This run uses the ASAP7 PDK with modified .lib files. The gates' delay, capacitance and power values were changed, so the results differ from those of the original ASAP7. The other PDK files (.lef, .gds, wire RC) are unchanged.

$ cat config.mk
export PLATFORM = asap7
export DESIGN_NAME = uart_tx_fifo
export DESIGN_NICKNAME = d
export VERILOG_FILES = /design/src/rtl/uart_tx_fifo.sv
export SDC_FILE = /design/constraint.sdc
export NUM_CORES = 1
export LEC_CHECK = 0
export ABC_AREA = 1
export BC_NLDM_LIB_FILES = /design/modified/asap7sc7p5t_AO_RVT_FF_nldm_211120.lib /design/modified/asap7sc7p5t_INVBUF_RVT_FF_nldm_220122.lib /design/modified/asap7sc7p5t_OA_RVT_FF_nldm_211120.lib /design/modified/asap7sc7p5t_SIMPLE_RVT_FF_nldm_211120.lib /design/modified/asap7sc7p5t_SEQ_RVT_FF_nldm_220123.lib
export CAP_MARGIN = 20
export CORE_UTILIZATION = 63
export CORNER = BC
export DETAILED_ROUTE_END_ITERATION = 8
export DONT_BUFFER_PORTS = 1
export PLACE_DENSITY = 0.81
export SYNTH_ARGS = -nofsm -noshare
export SYNTH_HDL_FRONTEND = slang
export SYNTH_SLANG_ARGS = --single-unit
$ cat constraint.sdc
# times in ps, capacitances in fF
create_clock -name clk_50M -period 250 [get_ports clk_50M]
set_clock_uncertainty 15 [all_clocks]
set_input_delay 37.5 -clock clk_50M [delete_from_list [all_inputs] [get_ports clk_50M]]
set_output_delay 37.5 -clock clk_50M [all_outputs]
set_load 2 [all_outputs]
$ cat src/rtl/uart_tx_fifo.sv
// UART transmitter fed by a small circular FIFO; queued words go out as back-to-back frames.
// Define UART_TX_PARITY_EN to insert a parity bit (even, or odd with PARITY_ODD=1) after the data.
module uart_tx_fifo #(
   parameter int CLKS_PER_BIT = 434,
   parameter int DATA_BITS    = 8,
   parameter int STOP_BITS    = 1,
   parameter int FIFO_DEPTH   = 4,
   parameter int PARITY_ODD   = 0
) (
   input  logic                         clk_50M,
   input  logic                         rst,
   input  logic [DATA_BITS-1:0]         tx_data,
   input  logic                         tx_valid,
   output logic                         tx_ready,
   output logic                         tx,
   output logic                         busy,
   output logic [$clog2(FIFO_DEPTH):0]  fifo_count
);
   localparam int CW = $clog2(CLKS_PER_BIT);
   localparam int AW = $clog2(FIFO_DEPTH);
   localparam int IW = $clog2(DATA_BITS);
   localparam logic [CW-1:0] CNT_LAST  = CW'(CLKS_PER_BIT - 1);
   localparam logic [CW-1:0] CNT_ONE   = CW'(1);
   localparam logic [IW-1:0] IDX_LAST  = IW'(DATA_BITS - 1);
   localparam logic [IW-1:0] IDX_ONE   = IW'(1);
   localparam logic [AW-1:0] PTR_ONE   = AW'(1);
   localparam logic [AW:0]   FIFO_FULL = (AW+1)'(FIFO_DEPTH);
   localparam logic [AW:0]   FIFO_ONE  = (AW+1)'(1);
   localparam logic          STOP_LAST = 1'(STOP_BITS - 1);

`ifdef UART_TX_PARITY_EN
   typedef enum logic [2:0] {S_IDLE, S_START, S_DATA, S_PARITY, S_STOP} state_t;
   logic par_bit;
`else
   typedef enum logic [2:0] {S_IDLE, S_START, S_DATA, S_STOP} state_t;
`endif

   logic [DATA_BITS-1:0] mem [FIFO_DEPTH];
   logic [AW-1:0]        wr_ptr, rd_ptr;
   logic [DATA_BITS-1:0] head, shreg;
   logic [CW-1:0]        bit_cnt;
   logic [IW-1:0]        bit_idx;
   logic                 stop_cnt;
   state_t               state;
   logic                 push, pop, fifo_empty, bit_end, frame_end;

   assign head       = mem[rd_ptr];
   assign fifo_empty = (fifo_count == '0);
   assign tx_ready   = (fifo_count != FIFO_FULL);
   assign push       = tx_valid && tx_ready;
   assign bit_end    = (bit_cnt == CNT_LAST);
   assign frame_end  = (state == S_STOP) && bit_end && (stop_cnt == STOP_LAST);
   // Popping on the last stop cycle lets the next start bit follow with no idle gap.
   assign pop        = !fifo_empty && ((state == S_IDLE) || frame_end);

   always_ff @(posedge clk_50M) begin
      if (rst) begin
         wr_ptr     <= '0;
         rd_ptr     <= '0;
         fifo_count <= '0;
      end else begin
         if (push) wr_ptr <= wr_ptr + PTR_ONE;
         if (pop)  rd_ptr <= rd_ptr + PTR_ONE;
         if (push && !pop)      fifo_count <= fifo_count + FIFO_ONE;
         else if (pop && !push) fifo_count <= fifo_count - FIFO_ONE;
      end
   end

   always_ff @(posedge clk_50M) begin
      if (push) mem[wr_ptr] <= tx_data;
   end

   always_ff @(posedge clk_50M) begin
      if (rst) begin
         state    <= S_IDLE;
         tx       <= 1'b1;
         busy     <= 1'b0;
         bit_cnt  <= '0;
         bit_idx  <= '0;
         stop_cnt <= 1'b0;
         shreg    <= '0;
`ifdef UART_TX_PARITY_EN
         par_bit  <= 1'b0;
`endif
      end else begin
         case (state)
            S_IDLE: begin
               if (pop) begin
                  shreg   <= head;
                  state   <= S_START;
                  tx      <= 1'b0;
                  busy    <= 1'b1;
                  bit_cnt <= '0;
`ifdef UART_TX_PARITY_EN
                  par_bit <= (^head) ^ (PARITY_ODD != 0);
`endif
               end
            end
            S_START: begin
               if (bit_end) begin
                  bit_cnt <= '0;
                  bit_idx <= '0;
                  state   <= S_DATA;
                  tx      <= shreg[0];
                  shreg   <= shreg >> 1;
               end else begin
                  bit_cnt <= bit_cnt + CNT_ONE;
               end
            end
            S_DATA: begin
               if (bit_end) begin
                  bit_cnt <= '0;
                  if (bit_idx == IDX_LAST) begin
`ifdef UART_TX_PARITY_EN
                     state    <= S_PARITY;
                     tx       <= par_bit;
`else
                     state    <= S_STOP;
                     tx       <= 1'b1;
                     stop_cnt <= 1'b0;
`endif
                  end else begin
                     bit_idx <= bit_idx + IDX_ONE;
                     tx      <= shreg[0];
                     shreg   <= shreg >> 1;
                  end
               end else begin
                  bit_cnt <= bit_cnt + CNT_ONE;
               end
            end
`ifdef UART_TX_PARITY_EN
            S_PARITY: begin
               if (bit_end) begin
                  bit_cnt  <= '0;
                  state    <= S_STOP;
                  tx       <= 1'b1;
                  stop_cnt <= 1'b0;
               end else begin
                  bit_cnt <= bit_cnt + CNT_ONE;
               end
            end
`endif
            S_STOP: begin
               if (bit_end) begin
                  bit_cnt <= '0;
                  if (stop_cnt == STOP_LAST) begin
                     if (pop) begin
                        shreg <= head;
                        state <= S_START;
                        tx    <= 1'b0;
`ifdef UART_TX_PARITY_EN
                        par_bit <= (^head) ^ (PARITY_ODD != 0);
`endif
                     end else begin
                        state <= S_IDLE;
                        busy  <= 1'b0;
                     end
                  end else begin
                     stop_cnt <= stop_cnt + 1'b1;
                  end
               end else begin
                  bit_cnt <= bit_cnt + CNT_ONE;
               end
            end
            default: begin
               state <= S_IDLE;
               tx    <= 1'b1;
               busy  <= 1'b0;
            end
         endcase
      end
   end
endmodule

$ cat asap7_excerpts/config.mk
# Excerpt of asap7/config.mk
# A value set with ?= is a default, which the design's own settings replace.
export DONT_USE_CELLS          = *x1p*_ASAP7* *xp*_ASAP7*
export DONT_USE_CELLS          += SDF* ICG*
export IO_PLACER_H             ?= M4
export IO_PLACER_V             ?= M5
export MIN_ROUTING_LAYER       ?= M2
export MIN_CLK_ROUTING_LAYER   ?= M4
export MAX_ROUTING_LAYER       ?= M7
$ cat asap7_excerpts/tech.lef
# Excerpt of asap7/lef/asap7_tech_1x_201209.lef
LAYER M1
  TYPE ROUTING ;
  DIRECTION VERTICAL ;
  PITCH 0.036 ;
  WIDTH 0.018 ;
END M1
LAYER M2
  TYPE ROUTING ;
  DIRECTION HORIZONTAL ;
  WIDTH 0.018 ;
  PITCH 0.045 0.036 ;
END M2
LAYER M3
  TYPE ROUTING ;
  DIRECTION VERTICAL ;
  PITCH 0.036 ;
  WIDTH 0.018 ;
END M3
LAYER M4
  TYPE ROUTING ;
  DIRECTION HORIZONTAL ;
  PITCH 0.048 ;
  WIDTH 0.024 ;
END M4
LAYER M5
  TYPE ROUTING ;
  DIRECTION VERTICAL ;
  PITCH 0.048 ;
  WIDTH 0.024 ;
END M5
LAYER M6
  TYPE ROUTING ;
  DIRECTION HORIZONTAL ;
  PITCH 0.064 ;
  WIDTH 0.032 ;
END M6
LAYER M7
  TYPE ROUTING ;
  DIRECTION VERTICAL ;
  PITCH 0.064 ;
  WIDTH 0.032 ;
  TYPE ROUTING ;
  DIRECTION VERTICAL ;
END M7
# Excerpt of asap7/lef/asap7sc7p5t_28_R_1x_220121a.lef
SITE asap7sc7p5t
  CLASS CORE ;
  SIZE 0.054 BY 0.270 ;
END asap7sc7p5t
$ cat asap7_excerpts/setRC.tcl
# Excerpt of asap7/setRC.tcl
# Resistance in kohm and capacitance in fF, per um of wire. Final timing uses extracted values instead.
set_layer_rc -layer M2 -resistance 4.62311E-02 -capacitance 1.84542E-01
set_layer_rc -layer M3 -resistance 3.63251E-02 -capacitance 1.53955E-01
set_layer_rc -layer M4 -resistance 2.03083E-02 -capacitance 1.89434E-01
set_layer_rc -layer M5 -resistance 1.93005E-02 -capacitance 1.71593E-01
set_layer_rc -layer M6 -resistance 1.18619E-02 -capacitance 1.76146E-01
set_layer_rc -layer M7 -resistance 1.25311E-02 -capacitance 1.47030E-01
set_wire_rc -signal -resistance 3.23151E-02 -capacitance 1.73323E-01
set_wire_rc -clock -resistance 5.13971E-02 -capacitance 1.44549E-01
$ cat asap7_excerpts/modified/cells.lib
/* modified .lib (not the original values) */
/* An excerpt, not the whole library; the values are the modified ones that the flow read. Cells:
   for some kinds of gate, the type with the most instances after synthesis of run 1. It also covers
   part of the worst setup path after layout of run 1. Delay tables are given for some arcs of that
   path, cut to the rows and columns near its slews and loads. Of an arc's conditions, only those
   that set its delay on the path are kept. Further tables are examples, with their first few index
   points only. Units and nominal conditions, the same in each file, are given once. Everything else
   is left out. */
/* /design/modified/asap7sc7p5t_AO_RVT_FF_nldm_211120.lib (modified) */
library (asap7sc7p5t_AO_RVT_FF_nldm_211120) {
  delay_model : table_lookup;
  capacitive_load_unit (1,ff);
  leakage_power_unit : "1pW";
  time_unit : "1ps";
  voltage_unit : "1V";
  nom_voltage : 0.77;
  lu_table_template (delay_template_7x7_x1) {
    variable_1 : input_net_transition;
    variable_2 : total_output_net_capacitance;
  }
  power_lut_template (power_template_7x7_x1) {
    variable_1 : input_transition_time;
    variable_2 : total_output_net_capacitance;
  }
  cell (AO21x1_ASAP7_75t_R) {
    area : 0.08748;
    leakage_power () {
      value : 47.5688;
    }
    pin (Y) {
      direction : output;
      function : "(A1 * A2) + (B)";
      max_capacitance : 46.08;
      internal_power () {
        related_pin : "B";
        when : "(!A1 * !A2)";
        rise_power (power_template_7x7_x1) {
          index_1 ("5, 10");
          index_2 ("0.72, 1.44, 2.88");
          values ( \
            "0.176879, 0.185201, 0.192417", \
            "0.168386, 0.175234, 0.182703" \
          );
        }
      }
    }
    pin (A1) {
      direction : input;
      capacitance : 0.496006;
    }
    pin (A2) {
      direction : input;
      capacitance : 0.507338;
    }
    pin (B) {
      direction : input;
      capacitance : 0.50757;
    }
  }
  cell (AOI21x1_ASAP7_75t_R) {
    area : 0.11664;
    pin (Y) {
      direction : output;
      function : "(!A1 * !B) + (!A2 * !B)";
      max_capacitance : 23.04;
      timing () {
        related_pin : "A2";
        timing_sense : negative_unate;
        timing_type : combinational;
        cell_rise (delay_template_7x7_x1) {
          index_1 ("5, 10");
          index_2 ("0.36, 0.72, 1.44, 2.88, 5.76, 11.52");
          values ( \
            "6.08952, 6.96987, 8.6829, 12.088, 18.8144, 32.2348", \
            "7.14431, 8.07342, 9.80978, 13.2119, 19.9352, 33.4146" \
          );
        }
      }
    }
    pin (A1) {
      direction : input;
      capacitance : 0.991832;
    }
    pin (A2) {
      direction : input;
      capacitance : 0.871816;
    }
    pin (B) {
      direction : input;
      capacitance : 0.993296;
    }
  }
}
/* /design/modified/asap7sc7p5t_INVBUF_RVT_FF_nldm_220122.lib (modified) */
library (asap7sc7p5t_INVBUF_RVT_FF_nldm_211120) {
  lu_table_template (delay_template_7x7_x1) {
    variable_1 : input_net_transition;
    variable_2 : total_output_net_capacitance;
  }
  cell (BUFx2_ASAP7_75t_R) {
    area : 0.0729;
    leakage_power () {
      value : 68.7131;
    }
    pin (Y) {
      direction : output;
      function : "A";
      max_capacitance : 92.16;
      timing () {
        related_pin : "A";
        timing_sense : positive_unate;
        timing_type : combinational;
        cell_rise (delay_template_7x7_x1) {
          index_1 ("5, 10, 20");
          index_2 ("1.44, 2.88");
          values ( \
            "11.293, 13.3283", \
            "12.65, 14.6801", \
            "15.0548, 17.0722" \
          );
        }
      }
    }
    pin (A) {
      direction : input;
      capacitance : 0.628976;
    }
  }
  cell (INVx1_ASAP7_75t_R) {
    area : 0.04374;
    leakage_power () {
      value : 16.6343;
    }
    pin (Y) {
      direction : output;
      function : "!A";
      max_capacitance : 46.08;
      timing () {
        related_pin : "A";
        timing_sense : negative_unate;
        timing_type : combinational;
        cell_rise (delay_template_7x7_x1) {
          index_1 ("10, 20, 40");
          index_2 ("1.44, 2.88");
          values ( \
            "9.4742, 13.5953", \
            "12.479, 17.3602", \
            "16.6171, 23.156" \
          );
        }
      }
    }
    pin (A) {
      direction : input;
      capacitance : 0.758925;
    }
  }
}
/* /design/modified/asap7sc7p5t_OA_RVT_FF_nldm_211120.lib (modified) */
library (asap7sc7p5t_OA_RVT_FF_nldm_211120) {
  lu_table_template (delay_template_7x7_x1) {
    variable_1 : input_net_transition;
    variable_2 : total_output_net_capacitance;
  }
  cell (OAI21x1_ASAP7_75t_R) {
    area : 0.11664;
    leakage_power () {
      value : 62.2707;
    }
    pin (Y) {
      direction : output;
      function : "(!A1 * !A2) + (!B)";
      max_capacitance : 46.08;
      timing () {
        related_pin : "A1";
        timing_sense : negative_unate;
        timing_type : combinational;
        cell_rise (delay_template_7x7_x1) {
          index_1 ("5, 10, 20");
          index_2 ("0.72, 1.44");
          values ( \
            "7.54786, 9.44464", \
            "9.03822, 10.9052", \
            "11.5255, 13.8348" \
          );
        }
      }
    }
    pin (A1) {
      direction : input;
      capacitance : 1.36313;
    }
    pin (A2) {
      direction : input;
      capacitance : 1.18681;
    }
    pin (B) {
      direction : input;
      capacitance : 1.51678;
    }
  }
}
/* /design/modified/asap7sc7p5t_SIMPLE_RVT_FF_nldm_211120.lib (modified) */
library (asap7sc7p5t_SIMPLE_RVT_FF_nldm_250407) {
  lu_table_template (delay_template_7x7) {
    variable_1 : input_net_transition;
    variable_2 : total_output_net_capacitance;
  }
  power_lut_template (power_template_7x7) {
    variable_1 : input_transition_time;
    variable_2 : total_output_net_capacitance;
  }
  cell (AND3x1_ASAP7_75t_R) {
    area : 0.08748;
    cell_leakage_power : 50.941;
    leakage_power () {
      value : 50.941;
    }
    pin (Y) {
      direction : output;
      function : "(A * B * C)";
      max_capacitance : 46.08;
      timing () {
        related_pin : "B";
        timing_sense : positive_unate;
        timing_type : combinational;
        cell_rise (delay_template_7x7) {
          index_1 ("5, 10, 20");
          index_2 ("1.44, 2.88");
          values ( \
            "12.7888, 15.7251", \
            "13.4083, 16.3475", \
            "14.6459, 17.591" \
          );
        }
      }
    }
    pin (A) {
      direction : input;
      capacitance : 0.646789;
    }
    pin (B) {
      direction : input;
      capacitance : 0.606323;
    }
    pin (C) {
      direction : input;
      capacitance : 0.638963;
    }
  }
  cell (FAx1_ASAP7_75t_R) {
    area : 0.20412;
    cell_leakage_power : 107.618;
    leakage_power () {
      value : 107.618;
    }
    pin (CON) {
      direction : output;
      function : "(!A * !B) + (!A * !CI) + (!B * !CI)";
      max_capacitance : 46.08;
      timing () {
        related_pin : "CI";
        timing_sense : negative_unate;
        timing_type : combinational;
        when : "(A * !B)";
        cell_fall (delay_template_7x7) {
          index_1 ("5, 10, 20");
          index_2 ("0.72, 1.44");
          values ( \
            "11.9782, 15.292", \
            "13.5581, 16.8977", \
            "16.7263, 20.1714" \
          );
        }
      }
    }
    pin (SN) {
      direction : output;
      function : "(A * B * !CI) + (A * !B * CI) + (!A * B * CI) + (!A * !B * !CI)";
      max_capacitance : 46.08;
    }
    pin (A) {
      direction : input;
      capacitance : 1.63462;
    }
    pin (B) {
      direction : input;
      capacitance : 1.79358;
    }
    pin (CI) {
      direction : input;
      capacitance : 1.32103;
    }
  }
  cell (NAND2x1_ASAP7_75t_R) {
    area : 0.08748;
    cell_leakage_power : 64.9903;
    leakage_power () {
      value : 64.9903;
    }
    pin (Y) {
      direction : output;
      function : "(!A) + (!B)";
      max_capacitance : 46.08;
      timing () {
        related_pin : "A";
        timing_sense : negative_unate;
        timing_type : combinational;
        cell_rise (delay_template_7x7) {
          index_1 ("5, 10");
          index_2 ("0.72, 1.44, 2.88");
          values ( \
            "9.61613, 12.0989, 16.9251", \
            "11.6485, 14.1462, 19.0052" \
          );
        }
      }
    }
    pin (A) {
      direction : input;
      capacitance : 0.863184;
    }
    pin (B) {
      direction : input;
      capacitance : 0.86444;
    }
  }
  cell (NOR2x1_ASAP7_75t_R) {
    area : 0.08748;
    cell_leakage_power : 30.2761;
    leakage_power () {
      value : 30.2761;
    }
    pin (Y) {
      direction : output;
      function : "(!A * !B)";
      max_capacitance : 46.08;
      internal_power () {
        related_pin : "B";
        rise_power (power_template_7x7) {
          index_1 ("5, 10");
          index_2 ("0.72, 1.44");
          values ( \
            "0.827543, 0.846668", \
            "0.80628, 0.82214" \
          );
        }
      }
    }
    pin (A) {
      direction : input;
      capacitance : 1.02407;
    }
    pin (B) {
      direction : input;
      capacitance : 1.03794;
    }
  }
  cell (NOR2x2_ASAP7_75t_R) {
    area : 0.1458;
    pin (Y) {
      direction : output;
      function : "(!A * !B)";
      max_capacitance : 92.16;
      timing () {
        related_pin : "B";
        timing_sense : negative_unate;
        timing_type : combinational;
        cell_fall (delay_template_7x7) {
          index_1 ("20, 40, 80");
          index_2 ("2.88, 5.76, 11.52");
          values ( \
            "10.0511, 13.6997, 19.7307", \
            "12.7456, 17.5156, 24.9895", \
            "16.3499, 22.64, 32.5015" \
          );
        }
      }
    }
    pin (A) {
      direction : input;
      capacitance : 1.98181;
    }
    pin (B) {
      direction : input;
      capacitance : 2.09299;
    }
  }
  cell (XOR2x1_ASAP7_75t_R) {
    area : 0.17496;
    cell_leakage_power : 89.4706;
    leakage_power () {
      value : 89.4706;
    }
    pin (Y) {
      direction : output;
      function : "(A * !B) + (!A * B)";
      max_capacitance : 46.08;
      timing () {
        related_pin : "A";
        timing_sense : non_unate;
        timing_type : combinational;
        cell_rise (delay_template_7x7) {
          index_1 ("5, 10, 20");
          index_2 ("0.72, 1.44");
          values ( \
            "7.27901, 9.04566", \
            "8.29289, 10.0676", \
            "9.86021, 11.9114" \
          );
        }
      }
    }
    pin (A) {
      direction : input;
      capacitance : 1.44538;
    }
    pin (B) {
      direction : input;
      capacitance : 1.44238;
    }
  }
}
/* /design/modified/asap7sc7p5t_SEQ_RVT_FF_nldm_220123.lib (modified) */
library (asap7sc7p5t_SEQ_RVT_FF_nldm_220123) {
  lu_table_template (delay_template_7x7) {
    variable_1 : input_net_transition;
    variable_2 : total_output_net_capacitance;
  }
  power_lut_template (passive_power_template_7x1) {
    variable_1 : input_transition_time;
  }
  cell (DFFHQNx1_ASAP7_75t_R) {
    area : 0.2916;
    leakage_power () {
      value : 67.8141;
    }
    pin (QN) {
      direction : output;
      function : "IQN";
      max_capacitance : 46.08;
      timing () {
        related_pin : "CLK";
        timing_sense : non_unate;
        timing_type : rising_edge;
        cell_fall (delay_template_7x7) {
          index_1 ("20, 40, 80");
          index_2 ("2.88, 5.76");
          values ( \
            "37.56, 44.8268", \
            "40.7743, 48.0409", \
            "45.0143, 52.2874" \
          );
        }
      }
    }
    pin (CLK) {
      direction : input;
      capacitance : 0.469809;
      internal_power () {
        when : "(!D * !QN)";
        fall_power (passive_power_template_7x1) {
          index_1 ("5, 10, 20");
          values ( \
            "1.11681, 1.10779, 1.09977" \
          );
        }
      }
    }
    pin (D) {
      direction : input;
      capacitance : 0.559215;
    }
    ff (IQN,IQNN) {
      clocked_on : "CLK";
      next_state : "!D";
    }
  }
}
The following results are with the modified .lib, not the original.
# Word-level counts from Yosys, hierarchy flattened

Memories as Yosys holds them, arrays and structs flattened. A register that Yosys moved wholly into a read port is not among the register bits.
Cells that the tools add are included.

RAM bits: 32
Memories: 1
Register bits after elaboration: 33
Input bits: 11
Logic and storage cells: 105
Bits in read-only memories: 0
Latch bits: 0
Output and inout bits: 6

Bitwise gates (word level): 2
Reductions and logical operators: 26
$add $sub $neg: 7
Div/mod/pow operators: 0
Shift operators: 0
Muxes and demuxes: 45
Magnitude comparators: 0
Equal/unequal tests: 14
Multiply operators: 0

Memories:

| memory | depth | width | rd ports | clocked after Yosys merged registers in | wr ports | RTL line | text |
|---|---|---|---|---|---|---|---|
| mem    | 4     | 8     | 1        | 1                                       | 1        | 38       | `logic [DATA_BITS-1:0] mem [FIFO_DEPTH];` |

Operators with widths:

| cell                | number |
|---|---|
| $mux 8              | 6 |
| $mux 3              | 11 |
| $pmux 8 s4          | 1 |
| $mux 9              | 2 |
| $pmux 9 s2          | 1 |
| $mux 1              | 17 |
| $ne 2x2->1 const B  | 8 |
| $pmux 3 s4          | 1 |
| $reduce_and 4->1    | 3 |
| $reduce_and 6->1    | 2 |
| $add 9x1->9 const B | 1 |
| $eq 9x9->1 const B  | 1 |
| $reduce_bool 2->1   | 4 |
| $add 3x1->3 const B | 2 |
| $eq 3x2->1 const B  | 2 |
| $logic_and 1x1->1   | 6 |
| $logic_not 3->1     | 2 |
| $pmux 3 s2          | 1 |
| $reduce_and 5->1    | 1 |
| $add 2x1->2 const B | 2 |
| $mux 2              | 2 |
| $pmux 1 s4          | 1 |
| $reduce_bool 4->1   | 1 |
| $eq 3x1->1 const B  | 1 |
| other kinds (12)    | 15 |

# Logic depth before layout (Yosys ltp)

Gate-level depths: netlist of run 1.

Depth after elaboration: 9
Depth in mapped cells: 12
Mapped depth without buffers: 12

# Worst setup path after synthesis of run 1

No wires, ideal clock.

Path kind: register -> register
From: register bit_cnt[1]
To: register fifo_count[2]
Required time: 222.9 ps
Path slack: 42.7 ps
Library setup time: 12.1 ps
Clock period less this slack: 207.3 ps
Cell stages (with the launch flop): 13
Arrival: 180.2 ps
Buffers on the path: 0
Cell sequence: DFFHQNx1 INVx3 NOR2x1 AND3x2 AOI21x1 NOR2x2 NOR2x1 FAx1 INVx1 AND3x1 NOR2x1 AOI21x1 AND2x2

Word-level cells in the longest chain between the ends: 8
Elaborated cells between the ends (all ways): 10
Classes of those cells: eq/ne: 1; mux: 1; reduce/logical: 8

RTL lines:

| element                                            | RTL line | text |
|---|---|---|
| start: declaration                                 | 41       | `logic [CW-1:0] bit_cnt;` |
| start signal: assignment                           | 107      | `bit_cnt <= bit_cnt + CNT_ONE;` |
| start signal: assignment                           | 128      | `bit_cnt <= bit_cnt + CNT_ONE;` |
| start signal: assignment                           | 162      | `bit_cnt <= bit_cnt + CNT_ONE;` |
| $eq 9x9->1 (*)                                     | 51       | `assign bit_end = (bit_cnt == CNT_LAST);` |
| $logic_and 1x1->1 (*) (2 in a row)                 | 52       | `assign frame_end = (state == S_STOP) && bit_end && (stop_cnt == STOP_LAST);` |
| $logic_or 1x1->1 (*)                               | 54       | `assign pop = !fifo_empty && ((state == S_IDLE) \|\| frame_end);` |
| $logic_and 1x1->1 (*)                              | 54       |  |
| $logic_not 1->1                                    | 64       | `if (push && !pop) fifo_count <= fifo_count + FIFO_ONE;` |
| $logic_and 1x1->1                                  | 64       |  |
| $mux 3 / $reduce_bool 2->1 (equally long branches) | n/a      |  |
| end signal: assignment                             | 64       |  |
| end signal: assignment                             | 65       | `else if (pop && !push) fifo_count <= fifo_count - FIFO_ONE;` |
| end: declaration                                   | 17       | `output logic [$clog2(FIFO_DEPTH):0] fifo_count` |

Every way passes the cells marked *; elsewhere a longest branch is shown, timed or not.
A chain may end at the register's enable or synchronous reset.

# Worst setup path after layout of run 1

Same ends and word-level chain as after synthesis.

# The excerpt's cells in the synthesized netlist of run 1

Cells by type:

| library cell     | number | area (um^2) |
|---|---|---|
| AO21x1           | 80     | 6.998 |
| DFFHQNx1         | 65     | 18.954 |
| NOR2x1           | 58     | 5.074 |
| INVx1            | 43     | 1.881 |
| AND3x1           | 29     | 2.537 |
| NAND2x1          | 11     | 0.962 |
| AOI21x1          | 10     | 1.166 |
| OAI21x1          | 9      | 1.050 |
| BUFx2            | 5      | 0.364 |
| NOR2x2           | 3      | 0.437 |
| XOR2x1           | 2      | 0.350 |
| FAx1             | 1      | 0.204 |
| other types (21) | 50     | 6.313 |
| total            | 366    | 46.292 |

# Cell delays on the worst setup path of the routed design of run 1

With extracted wires. A load is pins plus wire; the timer also models wire resistance, so a delay can differ from the table's value at that load.

Path kind: register -> register
Clock arrival at the launching flip-flop: 39.6 ps

Arcs:

| library cell | pins    | edges      | wire delay to the input (ps) | input slew (ps) | fanout | output load (fF) | cell delay (ps) |
|---|---|---|---|---|---|---|---|
| DFFHQNx1     | CLK->QN | rise->fall | 0.0                          | 21.0            | 3      | 4.34             | 41.3 |
| INVx3        | A->Y    | fall->rise | 0.3                          | 27.2            | 2      | 2.04             | 9.8 |
| NOR2x1       | B->Y    | rise->fall | 0.1                          | 11.6            | 1      | 0.64             | 6.2 |
| AND3x2       | B->Y    | fall->fall | 0.0                          | 11.0            | 2      | 1.52             | 9.6 |
| AOI21x1      | A2->Y   | fall->rise | 0.1                          | 4.6             | 6      | 7.27             | 22.0 |
| NOR2x2       | B->Y    | rise->fall | 0.5                          | 44.3            | 6      | 7.20             | 19.5 |
| NOR2x1       | B->Y    | fall->rise | 1.2                          | 25.9            | 1      | 1.38             | 10.9 |
| FAx1         | CI->CON | rise->fall | 0.1                          | 13.9            | 1      | 0.90             | 15.6 |
| INVx1        | A->Y    | fall->rise | 0.1                          | 25.8            | 2      | 1.96             | 15.6 |
| AND3x1       | B->Y    | rise->rise | 0.1                          | 19.7            | 2      | 2.41             | 16.6 |
| NOR2x1       | A->Y    | rise->fall | 0.1                          | 12.8            | 1      | 0.93             | 8.4 |
| AOI21x1      | A2->Y   | fall->rise | 0.1                          | 8.9             | 1      | 0.61             | 7.5 |
| AND2x2       | A->Y    | rise->rise | 0.0                          | 14.9            | 1      | 0.59             | 9.9 |

Arrival: 235.3 ps
Required time: 268.0 ps
Path slack: 32.7 ps

The following results are with the modified .lib, not the original.
==> results.json, run 1 <==
{
  "whs_path_depth": 3,
  "synth_seq_cells": 65,
  "timing.rr.start": "bit_cnt[1]",
  "rsz0062_at_grt": "false",
  "cts.sinks": 65,
  "rrSetupSlack_ps": 33,
  "p_sw_frac": 0.271,
  "leakage_nw": 17.8,
  "numCtsBuffers": 9,
  "hp-start": "tx_valid",
  "power_density_nw_per_um2": 49700,
  "startpoint_type": "flop",
  "hpwl_microns": 484,
  "yosysUniqueCellTypes": 33,
  "slowest_stage": "DFFHQNx1",
  "whs_ps": 2.64,
  "yosys.area.top_type_share": 0.409,
  "finalSetupViolCount": 0,
  "grt_pass1_wl_mm": 1.23,
  "synth_largest_area_cell": "DFFHQNx1",
  "synth.area.top_cells": "DFFHQNx1 41%, AO21x1 15%, NOR2x1 11%",
  "portBuffers": 0,
  "async_flop_share": 0,
  "cellInternalPower_mw": 1.84,
  "start_util": 0.648,
  "clk_pin_slew_ps": 21,
  "dieWidth_microns": 10.6,
  "crit_type": "reg -> reg",
  "route.vias.total": 3017,
  "slew-limit-headroom": 0.750,
  "coreArea_sq_um": 71.4,
  "worst-path-max-fanout": 6,
  "clock_power_share": 0.147,
  "syn-cell-area_sq_um": 46.3,
  "finalCriticalPeriod_ps": 217,
  "cp.required_ps": 268,
  "outcome": "finished clean",
  "yosysSeqAreaShare": 0.409,
  "cts_resized": 0,
  "first_pass_iters": 4,
  "dieArea_sq_um": 112,
  "netlist_top_cells_count": "80 x AO21x1, 65 x DFFHQNx1, 58 x NOR2x1, 43 x INVx1, 29 x AND3x1",
  "totalWireLength_microns": 712,
  "rows": 31,
  "post-route-period-util": 0.869,
  "areaGrowthSynthToFinish_pct": 9.51,
  "rr_worst_depth": 12,
  "cp.arrival_ps": 235,
  "ir_drop_v": 0.00925,
  "crit_path_max_incr_delay_ps": 41,
  "ys_warn_count": 1,
  "grtUsageTotal": 0.0846,
  "p_comb_frac": 0.406,
  "cp_num_buf_inv": 2,
  "clock_latency_ps": 40,
  "setup_tns_ps": 0,
  "maxCapViolCount": 0,
  "post-route-drc-count": 0,
  "gr-total-overflow": 0,
  "critical_path.top_delay_family": "simple AND/OR/NAND/NOR gates",
  "syn_area_per_cell_sq_um": 0.126,
  "n_antenna_cell": 0,
  "fmax_ghz": 4.60,
  "min_path_type": "in -> reg",
  "crit_path_frequent_cell": "NOR2x1",
  "hold_end": "wr_ptr[0]",
  "root_buffer": "BUFx2",
  "grt_max_degree": 19,
  "yosysMostFrequentCell": "AO21x1",
  "crit_path_end_kind": "flop",
  "die-height_microns": 10.6,
  "r2r_end": "fifo_count[2]",
  "hold_viol": 0,
  "wl_per_cell_microns": 1.54,
  "final_nets": 406,
  "h-tree-depth": 3,
  "drt-initial-drc-count": 85,
  "synth_fp_nets": 378,
  "seqPwrFrac": 0.447,
  "cp_cell_sequence": "INVx3 > NOR2x1 > AND3x2 > AOI21x1 > NOR2x2 > NOR2x1 > FAx1 > INVx1 > AND3x1 > NOR2x1 > AOI21x1 > AND2x2",
  "vias_per_cell": 6.54,
  "drive_above_1_share": 0.201,
  "clk_path_buf_depth": 2,
  "finalMaxSlewViolations": 0,
  "syn_inst": 366,
  "first_global_vias": 2799,
  "globalplace.congestion": 0.546,
  "synth-main-ff-cell": "DFFHQNx1",
  "ios": 17,
  "worst_pin_slew_ps": 79.9,
  "ant_nets": 0,
  "cts_tree": "done",
  "switchingPower_mw": 0.683
}
[per-stage QoR]
| step | total power, mW | area, sq um | util | instances | worst slack [ps] |
|---|---|---|---|---|---|
| after floorplan | 2.11 | 46.3 | - | 366 | 42.7 |
| after global placement | 2.11 | 46.9 | 0.657 | 418 | 37.6 |
| after detailed placement | 2.13 | 46.9 | 0.657 | 418 | 33.3 |
| after CTS | 2.52 | 50.7 | 0.710 | 461 | 34.1 |
| after global routing | 2.59 | 50.7 | 0.710 | 461 | 26.3 |
| final | 2.52 | 50.7 | 0.710 | 461 | 32.7 |
[metal layers]
metal / vias up / wire [microns] / global-route usage
M5: 0 / 16 / 0.0277
M1: 1251 / - / -
M6: 0 / 0 / 0
M4: 20 / 54 / 0.0237
M3: 125 / 321 / 0.154
M7: - / 0 / 0
M2: 1621 / 320 / 0.209
[worst min-delay path, stage by stage]
cell	delay (ps)
AND3x1	15
INVx1	8
AND3x1	7
[worst max-delay path by stage]
stage / from / endpoint / depth (start not counted)
floorplan: bit_cnt[1] / fifo_count[2] / 12
global placement: bit_cnt[1] / fifo_count[2] / 12
detailed placement: bit_cnt[1] / fifo_count[2] / 12
CTS: bit_cnt[1] / fifo_count[2] / 12
global route: bit_cnt[6] / fifo_count[2] / 12
finish: bit_cnt[1] / fifo_count[2] / 12
[area by class of cell]
type,count,area (sq um)
Clock buffer,13,1.62
Clock inverter,3,0.219
Fill cell,374,20.7
Inverter,49,2.27
Multi-Input combinational cell,240,23.7
Sequential cell,65,19.0
Tap cell,62,1.81
Timing Repair Buffer,29,2.14
[cell families after synthesis]
group / share of synthesized area
AO/OA/AOI/OAI: 0.252
flip-flops: 0.409
adder cells (fa/ha/maj): 0.00441
AND/OR/NAND/NOR: 0.241
buffers and inverters: 0.0791
XOR/XNOR: 0.0145
[registers in the layout, indices dropped and copies added, names as in the netlist, named ones only]
register	count
bit_cnt	9
bit_idx	3
busy	1
fifo_count	3
mem	32
rd_ptr	2
shreg	8
state	2
tx	1
wr_ptr	2
[power groups by stage]
stage	combinational (mW)	sequential [mW]	clock (mW)
after detailed placement	0.974	1.15	0
after global placement	0.963	1.15	0
after global routing	1.07	1.13	0.386
after CTS	1.02	1.13	0.372
final	1.02	1.12	0.370
after floorplan	0.968	1.14	0
[cell usage in the layout, fill, tap and decap left out, types with 2 or more instances in the layout]
cell / Yosys / layout
INVx2: 4 / 4
AO21x1: 80 / 80
AOI21x1: 10 / 10
NOR2x2: 3 / 3
INVx1: 43 / 43
NAND2x1: 11 / 11
OAI21x1: 9 / 9
XOR2x1: 2 / 2
OA21x2: 5 / 5
INVx3: 1 / 4
AND3x1: 29 / 29
NOR2x1: 58 / 58
BUFx16f: 0 / 2
AND2x4: 4 / 4
BUFx3: 2 / 2
AND2x2: 10 / 10
XOR2x2: 2 / 2
BUFx2: 5 / 36
DFFHQNx1: 65 / 65
AOI211x1: 6 / 6
[repair_timing]
item / in CTS / in global routing
setup buffers: 0 / 0
endpoints found under the hold margin: 48 / 0
hold buffers: 27 / 0
No activity file was read; power rests on OpenSTA's default activity.
==> inputs of run 2 (changes only) <==
Settings changed: CORE_UTILIZATION 63 to 45, PLACE_DENSITY 0.81 to unset, RECOVER_POWER set to 100.
Clock period 250 ps to 190 ps, I/O delays scaled along.
The following results are with the modified .lib, not the original.
==> run 2 against run 1 <==
- worst setup slack got worse by 31 ps
- critical path depth did not move
- maximum frequency increased by 15%
- sequential share of layout area shrank 2.9 points
- clock power is 5% lower
- register-to-register slack got worse by 31 ps
- combinational power rose by 53%
- die area rose by 32%
- largest power group is now combinational logic
- highest routed layer unchanged
==> results.json, run 2 (same netlist as run 1, synthesis figures left out) <==
{
  "placed_area_sq_um": 49.2,
  "hold_viol": 0,
  "grt_pass1_wl_mm": 1.36,
  "layout_common_cells": "80 x AO21x1, 80 x BUFx2, 65 x DFFHQNx1",
  "wl_m4_microns": 56,
  "top_regs": "mem x32, bit_cnt x9, shreg x8",
  "slew-limit-headroom": 0.781,
  "totalWireLength_microns": 797,
  "outcome": "finished clean",
  "ir_drop_v": 0.0123,
  "finalCriticalPeriod_ps": 189,
  "fmax_ghz": 5.30,
  "areaGrowthSynthToFinish_pct": 18.8,
  "start_util": 0.459,
  "post-route-period-util": 0.993,
  "grtUsageTotal": 0.0708,
  "globalplace.congestion": 0.521,
  "route.vias.total": 3183,
  "finalMaxSlewViolations": 0,
  "maxCapViolCount": 0,
  "leakage_nw": 20.4,
  "clk_path_buf_depth": 2,
  "worst-path-max-fanout": 3,
  "wl_m2_microns": 379,
  "regMostFlops": "mem",
  "first_pass_iters": 3,
  "portBuffers": 0,
  "rr_worst_depth": 12,
  "coreArea_sq_um": 101,
  "clock_latency_ps": 40,
  "n_antenna_cell": 0,
  "numCtsBuffers": 9,
  "finalSetupViolCount": 0,
  "grt_max_degree": 18,
  "drt-initial-drc-count": 54,
  "ios": 17,
  "cp.arrival_ps": 209,
  "final_area_sq_um": 55.0,
  "first_global_vias": 3036,
  "cts_tree": "done",
  "setup_tns_ps": 0,
  "vias_per_cell": 5.99,
  "h-tree-depth": 3,
  "crit_type": "reg -> reg",
  "min_path_type": "in -> reg",
  "dr_wl_m3_microns": 343,
  "dieArea_sq_um": 147,
  "stdcell_count": 531,
  "final_nets": 465,
  "dieWidth_microns": 12.1,
  "post-route-drc-count": 0,
  "gr-total-overflow": 0,
  "crit_path_end_kind": "flop",
  "worst_pin_slew_ps": 70.0,
  "wl_per_cell_microns": 1.50,
  "cp.required_ps": 210,
  "final_util": 0.545,
  "ant_nets": 0,
  "drive_above_1_share": 0.311,
  "rsz0062_at_grt": "true",
  "cts.sinks": 65,
  "clk_pin_slew_ps": 20,
  "hpwl_microns": 521,
  "largest_register_ff_count": 32,
  "n_fill_cell": 571,
  "die-height_microns": 12.1,
  "power_density_nw_per_um2": 61200,
  "startpoint_type": "flop",
  "placedCellCount": 452,
  "root_buffer": "BUFx2",
  "rows": 37,
  "whs_path_depth": 4
}
run 2: changes by cell type in the layout (fill, tap and decap cells not counted), sizes merged:
cell	change
BUF	+57
INV	+1
run 2: critical path: stages, from the launching register on:
cell	delay (ps)
DFFHQNx1	36
BUFx2	18
INVx4	6
NAND2x2	11
AND2x4	10
INVx2	5
NOR2x1	9
FAx1	14
INVx1	15
AND3x2	17
NOR2x1	8
AOI21x1	8
AND2x2	10
run 2: repair_timing:
| item | in CTS | in global routing |
|---|---|---|
| resized for setup | 0 | 6 |
| setup buffers | 0 | 0 |
| hold buffers | 64 | 0 |
| setup endpoints to repair | 0 | 4 |
| endpoints found under the hold margin | 51 | 0 |
run 2: through the flow:
step / setup WS, ps / total power [mW] / hold WS, ps
final: 1.38 / 3.37 / 2.75
after global routing: -6.08 / 3.47 / 0.352
after CTS: 0.0343 / 3.39 / 1.13
after detailed placement: -1.12 / 2.93 / 12.8
after global placement: 1.43 / 2.92 / 12.8
after floorplan: -17.2 / 2.78 / 17.5
run 2: worst paths after layout:
path,start,endpoint,slack (ps)
max,fifo_count[2],fifo_count[2],1
min,tx_valid,wr_ptr[0],3
max reg2reg,fifo_count[2],fifo_count[2],1
min reg2reg,bit_idx[1],bit_idx[1],20
run 2: layout make-up:
type                       count  area (sq um)  area share
clock inverter                 4         0.292     0.00530
inverter                      49          2.30      0.0419
clock buffer                  11          1.01      0.0183
timing repair buffer          88          6.66       0.121
tap                           74          2.16      0.0392
sequential                    65          19.0       0.345
multi-input combinational    240          23.6       0.430
run 2: power by group:
part,internal [mW],switching (mW),total [mW]
Combinational,0.935,0.624,1.56
Clock,0.169,0.182,0.351
Sequential,1.34,0.118,1.46
Total,2.44,0.924,3.37
run 2: routing by layer:
layer | GRT usage | share of wire | vias to the layer above
M6 | 0 | 0 | 0
M5 | 0.0211 | 0.021 | 0
M7 | 0 | 0 | -
M3 | 0.125 | 0.43 | 109
M1 | - | - | 1368
M4 | 0.0215 | 0.070 | 17
M2 | 0.181 | 0.48 | 1689
==> inputs of run 3 (changes only) <==
Settings changed: CORE_UTILIZATION 45 to 57, PLACE_DENSITY set to 0.78, RECOVER_POWER 100 to 25.
The following results are with the modified .lib, not the original.
==> run 3 against run 2 <==
- the flow now finishes with violations (hold timing, setup timing)
- via count grew 2.7%
- largest power group unchanged
- highest routed layer unchanged
- maximum frequency is 2.1% lower
- sequential share of layout area rose by 0.20 points
- critical path depth is the same
==> results.json, run 3 (same netlist as run 1, synthesis figures left out) <==
{
  "root_buffer": "BUFx2",
  "final_area_sq_um": 54.7,
  "ant_nets": 0,
  "cts_tree": "done",
  "first_pass_iters": 3,
  "min_path_type": "in -> reg",
  "wl_per_cell_microns": 1.52,
  "rows": 33,
  "gr-total-overflow": 0,
  "grt_pass1_wl_mm": 1.32,
  "outcome": "finished with violations",
  "timing.rr.start": "state[0]",
  "maxCapViolCount": 0,
  "die-height_microns": 11.0,
  "dieArea_sq_um": 121,
  "crit_path_end_kind": "flop",
  "finalCriticalPeriod_ps": 193,
  "top_regs": "mem x32, bit_cnt x9, shreg x8",
  "regMostFlops": "mem",
  "startpoint_type": "flop",
  "clk_pin_slew_ps": 20,
  "final_nets": 462,
  "fmax_ghz": 5.19,
  "placedCellCount": 441,
  "pre_cts_slack_ps": -2.19,
  "cp.arrival_ps": 211,
  "post-route-drc-count": 0,
  "hpwl_microns": 497,
  "hp-start": "rst",
  "largest_register_ff_count": 32,
  "vias_per_cell": 6.29,
  "crit_type": "reg -> reg",
  "ir_drop_v": 0.0132,
  "first_global_vias": 3056,
  "cts.sinks": 65,
  "route.vias.total": 3269,
  "worst_pin_slew_ps": 71.5,
  "setup_slack_ps": -2.72,
  "leakage_nw": 20.5,
  "ios": 17,
  "drive_above_1_share": 0.313,
  "layout_common_cells": "80 x AO21x1, 74 x BUFx2, 65 x DFFHQNx1",
  "dieWidth_microns": 11.0,
  "finalMaxSlewViolations": 0,
  "start_util": 0.580,
  "post-route-period-util": 1.01,
  "areaGrowthSynthToFinish_pct": 18.1,
  "grtUsageTotal": 0.0831,
  "coreArea_sq_um": 79.9,
  "n_fill_cell": 438,
  "grt_max_degree": 18,
  "cp.required_ps": 208,
  "hold_viol": 8,
  "portBuffers": 0,
  "clk_path_buf_depth": 2,
  "n_antenna_cell": 0,
  "worst-path-max-fanout": 3,
  "slew-limit-headroom": 0.777,
  "failed_checks": "hold timing, setup timing",
  "stdcell_count": 520,
  "h-tree-depth": 3,
  "finalSetupViolCount": 1,
  "numCtsBuffers": 9,
  "setup_tns_ps": -2.72,
  "totalWireLength_microns": 791,
  "drt-initial-drc-count": 48,
  "whs_ps": -29.9,
  "hold_buffers": 62,
  "worstSetupStartpoint": "state[0]",
  "final_common_cell": "AO21x1",
  "final_util": 0.685,
  "power_density_nw_per_um2": 61600,
  "rsz0062_at_grt": "true",
  "clock_latency_ps": 40,
  "placed_area_sq_um": 48.7,
  "globalplace.congestion": 0.565
}
## run 3: cell types whose count changed in the layout (fill, tap and decap cells not counted), sizes merged
cell,delta
BUF,-2
INV,-1
## run 3: final timing paths
path         slack, ps            end  cells after the start
max                 -3  fifo_count[2]                     12
min                -30     bit_idx[2]                      1
max reg2reg         -3  fifo_count[2]                     12
min reg2reg         20           flop                      2
## run 3: worst max-delay path: stages, from the launching register on
cell and delay (ps):
DFFHQNx1 39, NOR2x1 15, NOR2x2 9, NOR2x1 10
INVx2 9, NOR2x2 8, NOR2x1 9, FAx1 14
INVx1 15, AND3x2 16, NOR2x1 8, AOI21x1 7
AND2x2 9
## run 3: stage by stage
step | hold WS [ps] | total power [mW]
floorplan | 17.5 | 2.78
global placement | 12.6 | 2.89
detailed placement | 13.1 | 2.90
CTS | -30.5 | 3.36
global route | -31.9 | 3.45
finish | -29.9 | 3.37
## run 3: what timing repair did
action,in CTS,in global routing
setup buffers,1,1
gates resized for setup,0,7
hold endpoints to repair,52,9
setup endpoints to repair,1,6
pin swaps,1,7
## run 3: layer usage
layer / wire length [microns] / global-route usage / vias up
M7: 0 / 0 / -
M1: - / - / 1363
M4: 77 / 0.0268 / 25
M6: 0 / 0 / 0
M3: 373 / 0.162 / 162
M5: 18 / 0.0271 / 0
M2: 321 / 0.190 / 1719
## run 3: layout make-up
class	count	area, sq um	share of cell area
inverters	49	2.32	0.0424
multi-input cells	240	23.7	0.433
well taps	66	1.92	0.0352
clock inverters	3	0.219	0.00400
repair buffers	85	6.49	0.119
flip-flops and latches	65	19.0	0.347
clock buffers	12	1.12	0.0205
## run 3: power breakdown
part / switching (mW) / total [mW] / internal (mW)
clock: 0.182 / 0.366 / 0.184
sequential: 0.122 / 1.46 / 1.34
combinational: 0.621 / 1.54 / 0.923
